<file path="src/rtl/threshold_engine.sv">
// Frame thresholding engine: reads each pixel from RAM, applies the selected threshold rule and writes it back in place.
// Define THRESHOLD_ENGINE_AUTO_EN to compile in the mean-derived (auto) threshold pass.
module threshold_engine #(
    parameter int PIX_W     = 8,
    parameter int ADDR_W    = 20,
    parameter int HDR_SIZE  = 54,
    parameter int PIX_COUNT = 65536
) (
    input  logic              clk,
    input  logic              rst,
    input  logic              start,
    input  logic              gray_done,
    input  logic [1:0]        mode,
    input  logic [PIX_W-1:0]  thresh,
    input  logic              auto_en,
    input  logic [PIX_W-1:0]  RAM_Q,
    output logic              RAM_ren,
    output logic              RAM_wen,
    output logic [PIX_W-1:0]  RAM_D,
    output logic [ADDR_W-1:0] RAM_addr,
    output logic [PIX_W-1:0]  thr_used,
    output logic              busy,
    output logic              done
);

    localparam logic [ADDR_W-1:0] FIRST_ADDR = ADDR_W'(HDR_SIZE);
    localparam logic [ADDR_W-1:0] LAST_ADDR  = ADDR_W'(HDR_SIZE + PIX_COUNT - 1);

    typedef enum logic [2:0] {
        IDLE,
        RD,
        WR,
        FIN
`ifdef THRESHOLD_ENGINE_AUTO_EN
        , SUM
`endif
    } state_t;

    state_t             r_state;
    state_t             w_nextState;
    logic [ADDR_W-1:0]  r_addr;
    logic [PIX_W-1:0]   r_thr;
    logic [1:0]         r_mode;
    logic               w_accept;
    logic               w_lastPix;
    logic               w_above;
    logic [PIX_W-1:0]   w_pixOut;

    assign w_accept  = (r_state == IDLE) && start && gray_done;
    assign w_lastPix = (r_addr == LAST_ADDR);

`ifdef THRESHOLD_ENGINE_AUTO_EN
    localparam int                LOG2     = $clog2(PIX_COUNT);
    localparam int                SUM_W    = PIX_W + LOG2;
    localparam logic [ADDR_W-1:0] END_ADDR = ADDR_W'(HDR_SIZE + PIX_COUNT);

    logic [SUM_W-1:0] r_sum;
    logic [SUM_W-1:0] w_sumNext;
    logic             w_sumEnd;
    logic             w_sumHasData;

    // Read data lags the address by one cycle, so the first SUM cycle has nothing to add
    // and one extra cycle at the end captures the last pixel.
    assign w_sumNext    = r_sum + SUM_W'(RAM_Q);
    assign w_sumEnd     = (r_addr == END_ADDR);
    assign w_sumHasData = (r_addr != FIRST_ADDR);
`else
    logic w_unused;
    assign w_unused = auto_en;
`endif

    always_comb begin
        w_above  = (RAM_Q > r_thr);
        w_pixOut = '0;
        case (r_mode)
            2'b00:   w_pixOut = w_above ? '1 : '0;
            2'b01:   w_pixOut = w_above ? '0 : '1;
            2'b10:   w_pixOut = w_above ? r_thr : RAM_Q;
            default: w_pixOut = w_above ? RAM_Q : '0;
        endcase
    end

    always_ff @(posedge clk or posedge rst) begin
        if (rst) begin
            r_state <= IDLE;
        end else begin
            r_state <= w_nextState;
        end
    end

    always_comb begin
        w_nextState = r_state;
        RAM_ren     = 1'b0;
        RAM_wen     = 1'b0;
        RAM_D       = '0;
        busy        = 1'b0;
        done        = 1'b0;
        case (r_state)
            IDLE: begin
                if (w_accept) begin
`ifdef THRESHOLD_ENGINE_AUTO_EN
                    w_nextState = auto_en ? SUM : RD;
`else
                    w_nextState = RD;
`endif
                end
            end
`ifdef THRESHOLD_ENGINE_AUTO_EN
            SUM: begin
                busy    = 1'b1;
                RAM_ren = !w_sumEnd;
                if (w_sumEnd) begin
                    w_nextState = RD;
                end
            end
`endif
            RD: begin
                busy        = 1'b1;
                RAM_ren     = 1'b1;
                w_nextState = WR;
            end
            WR: begin
                busy        = 1'b1;
                RAM_wen     = 1'b1;
                RAM_D       = w_pixOut;
                w_nextState = w_lastPix ? FIN : RD;
            end
            FIN: begin
                done        = 1'b1;
                w_nextState = IDLE;
            end
            default: w_nextState = IDLE;
        endcase
    end

    // Mode and threshold are captured only on an accepted start so changes mid-frame cannot leak in.
    always_ff @(posedge clk or posedge rst) begin
        if (rst) begin
            r_addr <= FIRST_ADDR;
            r_thr  <= '0;
            r_mode <= 2'b00;
`ifdef THRESHOLD_ENGINE_AUTO_EN
            r_sum  <= '0;
`endif
        end else begin
            case (r_state)
                IDLE: begin
                    if (w_accept) begin
                        r_addr <= FIRST_ADDR;
                        r_thr  <= thresh;
                        r_mode <= mode;
`ifdef THRESHOLD_ENGINE_AUTO_EN
                        r_sum  <= '0;
`endif
                    end
                end
`ifdef THRESHOLD_ENGINE_AUTO_EN
                SUM: begin
                    if (w_sumHasData) begin
                        r_sum <= w_sumNext;
                    end
                    if (w_sumEnd) begin
                        r_thr  <= w_sumNext[LOG2 +: PIX_W];
                        r_addr <= FIRST_ADDR;
                    end else begin
                        r_addr <= r_addr + ADDR_W'(1);
                    end
                end
`endif
                WR: begin
                    r_addr <= r_addr + ADDR_W'(1);
                end
                default: begin
                end
            endcase
        end
    end

    assign RAM_addr = r_addr;
    assign thr_used = r_thr;

endmodule

</file>
<file path="config.mk">
export PLATFORM = ihp-sg13g2
export DESIGN_NAME = threshold_engine
export DESIGN_NICKNAME = d
export VERILOG_FILES = /design/src/rtl/threshold_engine.sv
export SDC_FILE = /design/constraint.sdc
export NUM_CORES = 1
export LEC_CHECK = 0
export ABC_CLOCK_PERIOD_IN_PS = 1750
export BUFFER_PORTS_ARGS = -buffer_cell sg13g2_buf_4
export CAP_MARGIN = 0
export CORE_AREA = 24 24 123 126
export DETAILED_ROUTE_END_ITERATION = 8
export DIE_AREA = 0 0 147 150
export SETUP_SLACK_MARGIN = 0.4
export SLEW_MARGIN = 20
export SYNTH_ARGS = -nofsm -noshare
export SYNTH_HDL_FRONTEND = slang
export SYNTH_SLANG_ARGS = --single-unit
</file>
<file path="constraint.sdc">
create_clock -name clk -period 1.75 [get_ports clk]
set_input_delay 0 -clock clk [delete_from_list [all_inputs] [get_ports clk]]
set_output_delay 0 -clock clk [all_outputs]
set_load 0.05 [all_outputs]
</file>
<file path="ihp-sg13g2_excerpts/config.mk">
# Some lines of ihp-sg13g2/config.mk
# The design's config.mk overrides what is set with ?=.
export DONT_USE_CELLS += \
sg13g2_lgcp_1 \
sg13g2_sighold \
sg13g2_slgcp_1 \
sg13g2_dfrbp_2
export MIN_ROUTING_LAYER    ?= Metal2
export MAX_ROUTING_LAYER    ?= Metal5
</file>
<file path="ihp-sg13g2_excerpts/tech.lef">
# Some lines of ihp-sg13g2/lef/sg13g2_tech.lef
LAYER Metal2
  TYPE ROUTING ;
  DIRECTION VERTICAL ;
  PITCH 0.48 ;
  WIDTH 0.20 ;
END Metal2
LAYER Metal3
  TYPE ROUTING ;
  DIRECTION HORIZONTAL ;
  PITCH 0.42 ;
  WIDTH 0.20 ;
END Metal3
LAYER Metal4
  TYPE ROUTING ;
  DIRECTION VERTICAL ;
  PITCH 0.48 ;
  WIDTH 0.20 ;
END Metal4
LAYER Metal5
  TYPE ROUTING ;
  DIRECTION HORIZONTAL ;
  PITCH 0.42 ;
  WIDTH 0.20 ;
END Metal5
# Some lines of ihp-sg13g2/lef/sg13g2_stdcell.lef
SITE CoreSite
  CLASS CORE ;
  SIZE 0.48 BY 3.78 ;
END CoreSite
</file>
<file path="ihp-sg13g2_excerpts/setRC.tcl">
# Some lines of ihp-sg13g2/setRC.tcl
# Resistance in kohm and capacitance in pF, per um of wire. Final timing uses extracted values instead.
set_layer_rc -layer Metal2 -resistance 2.53519E-03 -capacitance 1.69121E-04
set_layer_rc -layer Metal3 -resistance 1.54329E-03 -capacitance 1.82832E-04
set_layer_rc -layer Metal4 -resistance 6.31424E-04 -capacitance 1.66454E-04
set_layer_rc -layer Metal5 -resistance 6.84051E-04 -capacitance 8.57431E-05
set_wire_rc -signal -resistance 2.07259E-03 -capacitance 1.73072E-04
set_wire_rc -clock -resistance 2.48603E-03 -capacitance 1.44812E-04
</file>
<file path="ihp-sg13g2_excerpts/cells.lib">
/* An excerpt, not the whole library; the values are those that the flow read. Cells: for some kinds
   of gate, the type with the most instances after synthesis of the first run. Some cells of the
   worst setup path after layout of the first run are included. Some of that path's arcs have their
   delay table, in full. Everything else is left out. */
/* ihp-sg13g2/lib/sg13g2_stdcell_typ_1p20V_25C.lib */
library (sg13g2_stdcell_typ_1p20V_25C) {
  delay_model : table_lookup;
  capacitive_load_unit (1,pf);
  leakage_power_unit : "1pW";
  time_unit : "1ns";
  voltage_unit : "1V";
  input_threshold_pct_fall : 50;
  input_threshold_pct_rise : 50;
  nom_temperature : 25;
  nom_voltage : 1.2;
  output_threshold_pct_fall : 50;
  output_threshold_pct_rise : 50;
  slew_lower_threshold_pct_fall : 20;
  slew_lower_threshold_pct_rise : 20;
  slew_upper_threshold_pct_fall : 80;
  slew_upper_threshold_pct_rise : 80;
  operating_conditions (sg13g2_stdcell_typ_1p20V_25C) {
    process : 1;
    temperature : 25;
    voltage : 1.2;
  }
  lu_table_template (TIMING_DELAY_7x7ds1) {
    variable_1 : input_net_transition;
    variable_2 : total_output_net_capacitance;
  }
  cell (sg13g2_a21oi_1) {
    area : 9.072;
    cell_leakage_power : 114.477;
    pin (Y) {
      direction : "output";
      function : "!((A1*A2)+B1)";
    }
    pin (A1) {
      direction : "input";
      capacitance : 0.00301392;
    }
    pin (A2) {
      direction : "input";
      capacitance : 0.00304949;
    }
    pin (B1) {
      direction : "input";
      capacitance : 0.00287829;
    }
  }
  cell (sg13g2_a21oi_2) {
    area : 14.5152;
    pin (Y) {
      direction : "output";
      function : "!((A1*A2)+B1)";
      timing () {
        related_pin : "A1";
        timing_sense : negative_unate;
        timing_type : combinational;
        cell_fall (TIMING_DELAY_7x7ds1) {
          index_1 ("0.0186, 0.0966, 0.174, 0.3294, 0.6408, 1.263, 2.5074");
          index_2 ("0.001, 0.0468, 0.078, 0.1296, 0.216, 0.36, 0.6");
          values ( \
            "0.0360945, 0.133629, 0.197825, 0.303535, 0.480483, 0.774502, 1.26474", \
            "0.0637239, 0.17566, 0.240317, 0.346135, 0.522742, 0.817585, 1.30751", \
            "0.0806653, 0.212489, 0.280869, 0.38807, 0.564745, 0.85905, 1.34941", \
            "0.103948, 0.270867, 0.350547, 0.467041, 0.647822, 0.942339, 1.43191", \
            "0.136403, 0.357858, 0.45845, 0.598073, 0.801582, 1.10925, 1.60085", \
            "0.179835, 0.48178, 0.614215, 0.795996, 1.04603, 1.40259, 1.93011", \
            "0.237309, 0.647697, 0.831107, 1.07427, 1.40553, 1.85557, 2.48591" \
          );
        }
      }
    }
    pin (A1) {
      direction : "input";
      capacitance : 0.00581304;
    }
    pin (A2) {
      direction : "input";
      capacitance : 0.00608028;
    }
    pin (B1) {
      direction : "input";
      capacitance : 0.00564011;
    }
  }
  cell (sg13g2_dfrbpq_1) {
    area : 48.9888;
    cell_leakage_power : 510.516;
    pin (Q) {
      direction : "output";
      function : "IQ";
    }
    pin (CLK) {
      direction : "input";
      capacitance : 0.00276968;
    }
    pin (D) {
      direction : "input";
      capacitance : 0.00141962;
    }
    pin (RESET_B) {
      direction : "input";
      capacitance : 0.00508666;
    }
    ff (IQ,IQN) {
      clear : "RESET_B'";
      clocked_on : "CLK";
      next_state : "D";
    }
  }
  cell (sg13g2_inv_1) {
    area : 5.4432;
    cell_leakage_power : 63.0032;
    pin (Y) {
      direction : "output";
      function : "!(A)";
    }
    pin (A) {
      direction : "input";
      capacitance : 0.00286745;
    }
  }
  cell (sg13g2_nand2_1) {
    area : 7.2576;
    cell_leakage_power : 81.2456;
    pin (Y) {
      direction : "output";
      function : "!(A*B)";
    }
    pin (A) {
      direction : "input";
      capacitance : 0.00288593;
    }
    pin (B) {
      direction : "input";
      capacitance : 0.00297812;
    }
  }
  cell (sg13g2_nand4_1) {
    area : 10.8864;
    pin (Y) {
      direction : "output";
      function : "!(A*B*C*D)";
      timing () {
        related_pin : "B";
        timing_sense : negative_unate;
        timing_type : combinational;
        cell_fall (TIMING_DELAY_7x7ds1) {
          index_1 ("0.0186, 0.0966, 0.174, 0.3294, 0.6408, 1.263, 2.5074");
          index_2 ("0.001, 0.0234, 0.039, 0.0648, 0.108, 0.18, 0.3");
          values ( \
            "0.0712232, 0.249198, 0.371532, 0.573904, 0.912287, 1.4768, 2.41725", \
            "0.0971045, 0.281225, 0.404159, 0.607289, 0.945852, 1.51009, 2.45048", \
            "0.115536, 0.311595, 0.435433, 0.638403, 0.97753, 1.54208, 2.48256", \
            "0.142168, 0.366828, 0.495835, 0.701153, 1.0408, 1.60588, 2.54714", \
            "0.179651, 0.458491, 0.602686, 0.821321, 1.16821, 1.73442, 2.67545", \
            "0.235331, 0.597597, 0.774187, 1.02576, 1.4034, 1.98936, 2.93715", \
            "0.322433, 0.80121, 1.02814, 1.34115, 1.78887, 2.44142, 3.4374" \
          );
        }
      }
    }
    pin (A) {
      direction : "input";
      capacitance : 0.00287103;
    }
    pin (B) {
      direction : "input";
      capacitance : 0.00301034;
    }
    pin (C) {
      direction : "input";
      capacitance : 0.00302907;
    }
    pin (D) {
      direction : "input";
      capacitance : 0.00299934;
    }
  }
  cell (sg13g2_o21ai_1) {
    area : 9.072;
    cell_leakage_power : 126.64;
    pin (Y) {
      direction : "output";
      function : "!((A1+A2)*B1)";
    }
    pin (A1) {
      direction : "input";
      capacitance : 0.00337155;
    }
    pin (A2) {
      direction : "input";
      capacitance : 0.0033406;
    }
    pin (B1) {
      direction : "input";
      capacitance : 0.00320963;
    }
  }
}
</file>
[Word level (Yosys, flattened, before mapping)]
Cells that the tools add are included.
Cells by class
  mux-type cells: 15
  bitwise logic cells: 0
  eq/ne operators: 7
  shift-type cells: 0
  divide/modulo/power cells: 0
  magnitude comparators: 1
  add/sub/neg operators: 1
  reduce and logical (&&, ||, !) cells: 8
  $mul: 0
Operators with widths (number)
  two-way mux 8 bit: 5
  one-hot mux 20 bit (2 select lines): 1
  one-hot mux 8 bit (3 select lines): 1
  adder 20 x 1 -> 20 bit (second input constant): 1
  equality test 20 x 17 -> 1 bit (second input constant): 1
  two-way mux 20 bit: 1
  one-hot mux 3 bit (3 select lines): 1
  > comparator 8 bit: 1
  equality test 3 x 2 -> 1 bit (second input constant): 2
  two-way mux 1 bit: 4
  AND reduction 2 bit: 2
  equality test 3 x 1 -> 1 bit (second input constant): 1
  zero test 3 bit: 1
  two-way mux 3 bit: 1
  equality test 2 x 1 -> 1 bit (second input constant): 1
  equality test 2 bit (second input constant): 1
  logical AND 1 bit: 2
  zero test 2 bit: 1
  two-way mux 2 bit: 1
  inequality test 2 bit (second input constant): 1
  nonzero test 2 bit: 1
  OR reduction 2 bit: 1
Storage, ports and cells
  input bits: 23
  register bits after elaboration: 33
  output and inout port bits: 40
  memory bits (writable): 0
  memories: 0
  memory bits (read-only): 0
  bits in latches: 0

[Logic depth before layout (Yosys ltp)]
Gate-level depths: netlist of the first run.
  word-level depth: 5
  mapped depth: 8
  depth with buffers taken out: 7

[Worst setup path after synthesis of the first run]
OpenSTA, ideal clock, no wires.
  kind: reg-to-output
  from: reg r_thr[2] (netlist: thr_used[2])
  to: out RAM_D[2]
  arrival: 1.538 ns
  stages on the path, launching flop included: 8
  path slack: 0.212 ns
  data required time: 1.750 ns
  path through: dfrbpq_1 > nand2b_1 > a221oi_1 > a21oi_1 > or3_1 > buf_2 > nand4_1 > nand4_1
On the way
  word-level cells in the longest chain between the ends: 4
RTL lines
  start: declaration: line 42  | logic [PIX_W-1:0] r_thr;
  start signal: assignment: line 150  | r_thr <= thresh;
  > comparator 8 bit: line 73  | w_above = (RAM_Q > r_thr);
  two-way mux 8 bit, on equally long branches
  one-hot mux 8 bit (3 select lines) *: line 75  | case (r_mode)
  two-way mux 8 bit *: line 98  | case (r_state)
  end: declaration: line 19  | output logic [PIX_W-1:0] RAM_D,
Mark *: on every way between the ends. The rest lies on a longest branch, timed or not.

[Worst setup path in the final report of the first run]
  from: reg r_thr[2] (netlist: thr_used[2])
  to: out RAM_D[3]
On the way
  word-level cells in the longest chain between the ends: 4
RTL lines (line)
  > comparator 8 bit *: 73
  two-way mux 8 bit, on equally long branches
  one-hot mux 8 bit (3 select lines) *: 75
  two-way mux 8 bit *: 98
Marked as above.

[Use of the excerpt's cells after synthesis of the first run]
Instances and area
  o21ai_1: number 35, area of all instances 317.5 um2
  dfrbpq_1: number 32, area of all instances 1567.6 um2
  nand2_1: number 30, area of all instances 217.7 um2
  nand4_1: number 18, area of all instances 196.0 um2
  a21oi_1: number 16, area of all instances 145.2 um2
  inv_1: number 16, area of all instances 87.1 um2
  types not in the excerpt (24): number 129, area of all instances 1360.8 um2
  all cells: number 276, area of all instances 3891.9 um2

[Worst setup path after layout of the first run, arc by arc]
Extracted parasitics: loads include the wires, and delays are computed at the effective capacitance, not at the whole load.
Start of the path
  kind: reg-to-output
  launch clock arrival: 0.2104 ns
Arcs
  dfrbpq_2: timing arc CLK->Q, transitions rise->rise, wire delay to the input 0.0000 ns, slew at the input 0.0337 ns, output load 0.0097 pF, arc delay 0.1883 ns, output arrival 0.3988 ns
  nand2b_1: timing arc B->Y, transitions rise->fall, wire delay to the input 0.0001 ns, slew at the input 0.0342 ns, output load 0.0095 pF, arc delay 0.0793 ns, output arrival 0.4781 ns
  a221oi_1: timing arc B1->Y, transitions fall->rise, wire delay to the input 0.0000 ns, slew at the input 0.0673 ns, output load 0.0136 pF, arc delay 0.2262 ns, output arrival 0.7044 ns
  a21oi_2: timing arc A1->Y, transitions rise->fall, wire delay to the input 0.0001 ns, slew at the input 0.2284 ns, output load 0.0134 pF, arc delay 0.1276 ns, output arrival 0.8322 ns
  or3_2: timing arc A->X, transitions fall->fall, wire delay to the input 0.0002 ns, slew at the input 0.0883 ns, output load 0.0372 pF, arc delay 0.2630 ns, output arrival 1.0954 ns
  buf_2: timing arc A->X, transitions fall->fall, wire delay to the input 0.0007 ns, slew at the input 0.0975 ns, output load 0.0197 pF, arc delay 0.1232 ns, output arrival 1.2192 ns
  nand4_1: timing arc C->Y, transitions fall->rise, wire delay to the input 0.0001 ns, slew at the input 0.0436 ns, output load 0.0064 pF, arc delay 0.0601 ns, output arrival 1.2794 ns
  nand4_1: timing arc B->Y, transitions rise->fall, wire delay to the input 0.0001 ns, slew at the input 0.0616 ns, output load 0.0053 pF, arc delay 0.1202 ns, output arrival 1.3997 ns
  buf_4: timing arc A->X, transitions fall->fall, wire delay to the input 0.0000 ns, slew at the input 0.1059 ns, output load 0.0530 pF, arc delay 0.1390 ns, output arrival 1.5387 ns
At the end point
  arrival: 1.5396 ns
  data required time: 1.7500 ns
  path slack: 0.2104 ns

==> results of run 1 <==
## state kept, by name, summed over array words and instances (netlist names)
name	cells
thr_used	8
r_mode	2
r_state	2
RAM_addr	20
## per-stage QoR
step                      util, %  worst slack [ps]  area [µm²]
after detailed placement     49.7               398        4830
after global routing         56.6               115        5500
after CTS                    55.2               298        5370
final                        56.6               210        5500
after global placement       49.7               402        4830
after floorplan                 -               318        3920
## final timing paths
path                       slack (ps)        start  cells after the start      endpoint
max reg2reg                       500  RAM_addr[2]                      6  RAM_addr[11]
min                                40          rst                      2     r_mode[0]
min reg2reg                       310  RAM_addr[4]                      2   RAM_addr[4]
max in group asynchronous        1180          rst                      4  RAM_addr[10]
max                               210  thr_used[2]                      8      RAM_D[3]
min in group clk                  190    gray_done                      3   thr_used[6]
## cell usage in the layout (no fill, tap or decap), types with 12 or more instances in the layout
| cell type | netlist | routed |
|---|---|---|
| nor2_1 | 15 | 14 |
| dfrbpq_1 | 32 | 24 |
| nand4_1 | 18 | 18 |
| a21o_1 | 13 | 13 |
| nand3_1 | 18 | 18 |
| buf_1 | 11 | 58 |
| o21ai_1 | 35 | 35 |
| inv_1 | 16 | 16 |
| buf_4 | 1 | 69 |
| nand2b_1 | 12 | 12 |
| a21oi_1 | 16 | 15 |
| nand2_1 | 30 | 30 |
## per-layer routing
metal | up-vias | GRT usage, %
Metal1 | 1254 | -
Metal2 | 1051 | 16.2
Metal3 | 71 | 8.61
Metal4 | 0 | 0
Metal5 | - | 0
## report_power, final
group,internal (mW),switching (mW),total (mW)
registers,1.28,0.136,1.41
logic,0.798,1.19,1.99
clock network,0.233,0.181,0.414
## cells by family after synthesis
| logic type | after synthesis | synth area share (%) |
|---|---|---|
| mux | 10 | 4.66 |
| flops | 32 | 40.3 |
| buf+inv | 33 | 6.15 |
| compound gates | 67 | 17.2 |
| simple gates | 133 | 31.3 |
| xor+xnor | 1 | 0.373 |
## timing repair
action	CTS	global route
endpoints found under the setup margin	10	17
gates cloned	0	0
hold endpoints to repair	10	0
gates resized for setup	8	7
setup buffers	21	12
hold buffers	10	0
pin swaps	11	15
## worst max-delay path: cells and delay by family (launching register included)
kind            cells  cell delay [ps]
simple gates        4              520
flops               1              190
compound gates      2              360
buf+inv             2              260
## final cells by class
type                       count  area share, %
sequential                    32           28.8
inverter                      17           1.72
timing repair buffer         128           27.5
multi-input combinational    211           38.7
clock buffer                  16           3.30
==> qor.txt, run 1 <==
Antenna Nets Post-Route: 0
HP Class: primary input to async pin
top layer in use: Metal4
fmax: 0.650 GHz
DPL Wire Length: 7490 µm
Top FF cell, synth: dfrbpq_1
GP Congestion: 0.524
post-route setup TNS: 0 ps
Area contributors post-synth: dfrbpq_1 40%, o21ai_1 8.2%, nand2_1 5.6%
Die Y: 150 µm
TritonRoute pass-1 iters: 4
post-layout min period: 1540 ps
vias in the first global route: 2264
WL/cell: 24.0 µm
CTS Buffer Depth: 2
Tapcell Cnt: 0
PD cells: 694 mW/mm²
CP Cell Sequence: nand2b_1 > a221oi_1 > a21oi_2 > or3_2 > buf_2 > nand4_1 > nand4_1 > buf_4
Setup crit end kind: output port
clk slew on worst S/H paths: 40 ps
worst-margin pin slew: 356 ps
Metal2 WL: 5150 µm
largest net degree at the start of global routing: 9
Worst Path Max Fanout: 6
Post-Syn Nets: 299
drt via density: 5.88
DIE WIDTH: 147 µm
Slew HR: 85.8%
Area Growth Syn to Fin: 41.2%
final wirelength: 9700 µm
PnR Total Power: 3.81 mW
synth warn: 1
Cells after DPL: 345
share of cells above drive strength 1: 23.5%
Clock Latency Late Sink: 220 ps
global-route wire length before repair: 14800 µm
Sink Count: 32
Setup Viol. Count Final: 0
Yosys cell types: 30
initial antenna violation count: 0
layout net count: 422
antenna cells: 0
max incr delay on CP: 260 ps
LEAKAGE: 299 nW
io pins: 63
Synth Register Bits: 32
max-fanout violation count: 0
clock skew: 8.68 ps
DRC: 0
area used by multi-input combinational logic: 0.00213 mm²
startpoint types: register
fillers: 561
most frequent cells after synthesis: 35 x o21ai_1, 32 x dfrbpq_1, 30 x nand2_1
sequential cell area fraction in the yosys report: 40.3%
Metal3 WL: 4110 µm
critical path class: register to output port
status: complete, no violations
Yosys top cell by area: dfrbpq_1
final hold slack: 36.7 ps
Slew Viols, Final: 0
Max-cap violations: 0
peak supply drop: 0.00892 V
period utilization: 88.0%
initial core utilization: 40.0%
storage element area: 0.00158 mm²
most frequent CP cell: nand4_1
Num CTS Buffers: 9
CTS root buffer: buf_4
CTS H-tree depth: 3
Synth Cell Area: 0.00389 mm²
CTS tree: built
RSZ-0062 raised after global routing: yes
die area: 0.0221 mm²
All-Layer GR Usage: 5.96%
slowest stage cell, crit path: or3_2
Final Hold Fails: 0
FP Rows: 26
post-route insts no fill: 404
Avg Cell Area, Syn: 14.1 µm²
Vias: 2376
IO Port Bufs: 61
Mapped Cells: 276
CP required: 1750 ps
Iteration-0 DRC Markers: 183
Metal4 routed WL: 445 µm
count leader, synth: o21ai_1
grt ovf: 0
share of the synthesized area in the top cell type: 40.3%
CP arrival: 1540 ps
core box area: 0.00972 mm²
Power figures use the tool's default switching activity.
==> run 2: changes to the inputs <==
Settings changed: CELL_PAD_IN_SITES_DETAIL_PLACEMENT from default to 1, CELL_PAD_IN_SITES_GLOBAL_PLACEMENT from default to 2, CORE_AREA 24 24 123 126 to 24 24 129 132, DIE_AREA 0 0 147 150 to 0 0 153 156, PLACE_DENSITY_LB_ADDON from default to 0.1.
==> run 2 against run 1 <==
Net effect:
- sequential share of layout area unchanged
- sequential power hardly changed
- hold slack improved by 110 ps
- via count down 1.2%
- die area up 8.2%
- critical path type unchanged
- critical endpoint is now RAM_D[0]
==> qor.txt, run 2 (same netlist as run 1, synthesis figures left out) <==
Vias: 2347
reg-to-reg endpoint: RAM_addr[11]
die area: 0.0239 mm²
All-Layer GR Usage: 6.15%
startpoint types: register
IO Port Bufs: 61
max incr delay on CP: 280 ps
Area Growth Syn to Fin: 41.2%
crit-path leading delay family: simple AND/OR/NAND/NOR gates
core box area: 0.0107 mm²
Metal3 GRT Util: 8.21%
PD cells: 706 mW/mm²
Slew HR: 83.2%
Metal4 GRT Util: 0%
PnR Total Power: 3.88 mW
final wirelength: 10600 µm
Max-cap violations: 0
WL/cell: 26.7 µm
worst-margin pin slew: 420 ps
Slew Viols, Final: 0
dpl ws: 331 ps
peak supply drop: 0.00398 V
global-route wire length before repair: 16600 µm
CTS Buffer Depth: 2
LEAKAGE: 320 nW
antenna cells: 0
CTS root buffer: buf_4
Layout Utilization: 51.5%
slowest stage cell, crit path: or3_2
DPL Wire Length: 8140 µm
max-fanout violation count: 0
post-layout min period: 1500 ps
Metal2 Track Usage GR: 17.6%
most frequent cells in the layout: 69 x buf_4, 46 x buf_1, 35 x o21ai_1
fin worst setup slack: 247 ps
max FFs per register: 20
layout net count: 416
Tapcell Cnt: 0
share of cells above drive strength 1: 26.1%
Setup Viol. Count Final: 0
Final Hold Fails: 0
DRC: 0
initial core utilization: 36.4%
critical path class: register to output port
io pins: 63
WP depth: 8
most used routing layer: Metal2
RSZ-0062 raised after global routing: yes
grt ovf: 0
Antenna Nets Post-Route: 0
initial antenna violation count: 0
FP Rows: 27
Buf/Inv on CP: 2
Die Y: 156 µm
fmax: 0.665 GHz
CP arrival: 1500 ps
Clock Latency Late Sink: 220 ps
post-route insts no fill: 398
status: complete, no violations
drt via density: 5.90
CP Cell Sequence: nand2b_1 > a221oi_1 > a21oi_2 > or3_2 > buf_2 > nand3_1 > nand4_1 > buf_4
GP Congestion: 0.503
vias in the first global route: 2416
Reg2Reg Setup Slack: 490 ps
CTS H-tree depth: 3
commonest non-fill, non-tap cell in the layout: buf_4
CP required: 1750 ps
Worst setup endpoint: RAM_D[0]
R2R Path Start: RAM_addr[3]
period utilization: 85.9%
DIE WIDTH: 153 µm
CTS tree: built
clock skew: 5.36 ps
CP startpoint: thr_used[2]
post-route setup TNS: 0 ps
Setup crit end kind: output port
Iteration-0 DRC Markers: 103
HP Class: primary input to async pin
largest net degree at the start of global routing: 9
Num CTS Buffers: 9
Sink Count: 32
Worst Path Max Fanout: 6
TritonRoute pass-1 iters: 4
Cells after DPL: 344
R2R cell count: 6
clk slew on worst S/H paths: 40 ps
==> run 2: power breakdown <==
part           switching [mW]  total (mW)  internal [mW]
combinational            1.22        2.06          0.834
sequential              0.131        1.41           1.28
clock                   0.186       0.419          0.233
==> run 2: worst min path at each step <==
stage	endpoint	from	slack, ps	cells past startpoint
after global placement	thr_used[7]	thresh[7]	190	2
final	RAM_addr[16]	rst	140	2
after CTS	RAM_addr[16]	rst	140	2
after floorplan	thr_used[4]	thresh[4]	130	1
after global routing	RAM_addr[18]	rst	150	2
after detailed placement	r_mode[1]	mode[1]	200	2
==> run 2: layout make-up <==
cell class / instances / area (µm²)
Multi-Input combinational cell: 211 / 2130
Sequential cell: 32 / 1580
Fill cell: 770 / 5180
Timing Repair Buffer: 122 / 1510
Clock buffer: 16 / 181
Inverter: 17 / 94.3
==> run 2: metrics by stage <==
stage | hold slack, ps | instance area, µm²
2_1_floorplan | 131 | 3920
3_3_place_gp | 195 | 4830
3_5_place_dp | 196 | 4830
4_1_cts | 141 | 5390
5_1_grt | 148 | 5500
6_report | 144 | 5500
==> run 2: metal layers <==
metal   wire length [µm]  vias to the layer above  share of wire (%)
Metal1                 -                     1239                  -
Metal2              6330                     1072                 60
Metal3              4130                       36                 39
Metal4               167                        0                1.6
Metal5                 0                        -                  0
==> run 2: timing repair <==
action | CTS | global route
hold endpoints to repair | 10 | 0
resized for setup | 16 | 7
hold buffers | 10 | 0
pin swaps | 18 | 19
setup buffers | 19 | 9
endpoints found under the setup margin | 8 | 13
==> run 3: changes to the inputs <==
Settings changed: ABC_CLOCK_PERIOD_IN_PS 1750 to 1800.
Clock period 1.75 ns to 1.8 ns, I/O delays scaled along.
==> run 3 against run 2 <==
Net effect:
- via count decreased by 2.0%
- clock skew about the same
- flip-flop and latch count is the same
- hold slack got worse by 39 ps
- combinational power is 6% lower
- routed wire length fell by 1.0%
- clock power is 4% lower
- design area down 1.6%
- non-clock buffer count is 6 lower
- largest power group unchanged
- register-to-register slack is essentially flat
- worst setup slack gained 71 ps
==> qor.txt, run 3 (same netlist as run 1, synthesis figures left out) <==
status: complete, no violations
critical path class: register to output port
grt ovf: 0
final wirelength: 10500 µm
Tapcell Cnt: 0
placed cell areas: 0.00480 mm²
post-route setup TNS: 0 ps
period utilization: 82.3%
share of cells above drive strength 1: 24.8%
Setup crit end kind: output port
core box area: 0.0107 mm²
fillers: 779
post-route insts no fill: 391
Int Power: 2.23 mW
Sink Count: 32
max-fanout violation count: 0
Area Growth Syn to Fin: 39.0%
Cells after DPL: 342
Sw Share: 40.0%
Vias: 2301
combinational power share: 51.9%
DIE WIDTH: 153 µm
CTS root buffer: buf_4
sequential share of power: 37.2%
GP Congestion: 0.507
Reg2Reg Setup Slack: 500 ps
Iteration-0 DRC Markers: 121
worst-margin pin slew: 361 ps
Num CTS Buffers: 9
Die Y: 156 µm
antenna cells: 0
RSZ-0062 raised after global routing: yes
Slew Viols, Final: 0
vias in the first global route: 2364
LEAKAGE: 325 nW
WL/cell: 26.9 µm
clock skew: 5.83 ps
Max-cap violations: 0
fin area: 0.00541 mm²
layout net count: 410
IO Port Bufs: 61
most frequent cells in the layout: 68 x buf_4, 43 x buf_1, 35 x o21ai_1
All-Layer GR Usage: 6.01%
Clock Latency Late Sink: 230 ps
CTS Buffer Depth: 2
fmax: 0.675 GHz
DRC: 0
io pins: 63
FP Rows: 27
Worst Path Max Fanout: 6
global-route wire length before repair: 16100 µm
PnR Total Power: 3.71 mW
HP Class: primary input to async pin
initial antenna violation count: 0
CTS tree: built
CP required: 1800 ps
die area: 0.0239 mm²
startpoint types: register
peak supply drop: 0.00530 V
CP arrival: 1480 ps
CTS H-tree depth: 3
Layout Utilization: 50.7%
clk slew on worst S/H paths: 40 ps
max FFs per register: 20
Slew HR: 85.6%
switching power: 1.48 mW
initial core utilization: 36.4%
clock share of power: 10.9%
PD cells: 685 mW/mm²
DPL Wire Length: 8030 µm
TritonRoute pass-1 iters: 4
post-layout min period: 1480 ps
Setup Viol. Count Final: 0
largest net degree at the start of global routing: 9
drt via density: 5.88
Final Hold Fails: 0
commonest non-fill, non-tap cell in the layout: buf_4
Antenna Nets Post-Route: 0
## run 3: path summary, 6_finish.rpt
path | cells after the start | from | endpoint
max | 8 | thr_used[2] | RAM_D[1]
min | 2 | rst | RAM_addr[19]
max reg2reg | 7 | RAM_addr[2] | RAM_addr[19]
min reg2reg | 2 | RAM_addr[19] | RAM_addr[19]
max in group asynchronous | 4 | rst | thr_used[1]
min in group clk | 3 | gray_done | thr_used[3]
## run 3: worst max-delay path, cell delays in order, from the launching register on
cell,delay [ps]
dfrbpq_2,190
nand2b_1,70
a221oi_1,210
a21oi_2,110
or3_2,260
buf_2,110
a21o_1,110
nand4_1,50
buf_4,130
## run 3: routing by layer
layer,wire length (µm),track usage [%]
Metal2,6310,16.9
Metal3,4140,8.24
Metal4,68,0
Metal5,0,0
## run 3: power groups by stage
stage	Combinational (mW)	Clock, mW	Sequential, mW
finish	1.93	0.404	1.38
global route	2.09	0.444	1.40
global placement	1.72	0	1.39
detailed placement	1.73	0	1.39
CTS	1.90	0.411	1.37
floorplan	0.967	0	1.54
## run 3: cell type report
class / count / area, µm² / share of cell area, %
multi-input cells: 211 / 2120 / 39.3
inverters: 17 / 94.3 / 1.74
repair buffers: 116 / 1440 / 26.6
flip-flops and latches: 32 / 1580 / 29.2
clock buffers: 15 / 174 / 3.22
## run 3: stage by stage
stage	setup slack [ps]	hold WS, ps
floorplan	368	131
global placement	406	196
detailed placement	402	197
CTS	305	106
global route	199	107
finish	318	105
## run 3: what timing repair did
item,CTS,global route
hold endpoints to repair,10,0
pin swaps,9,21
setup endpoints to repair,8,19
hold buffers,10,0
setup buffers,14,10
resized for setup,13,8
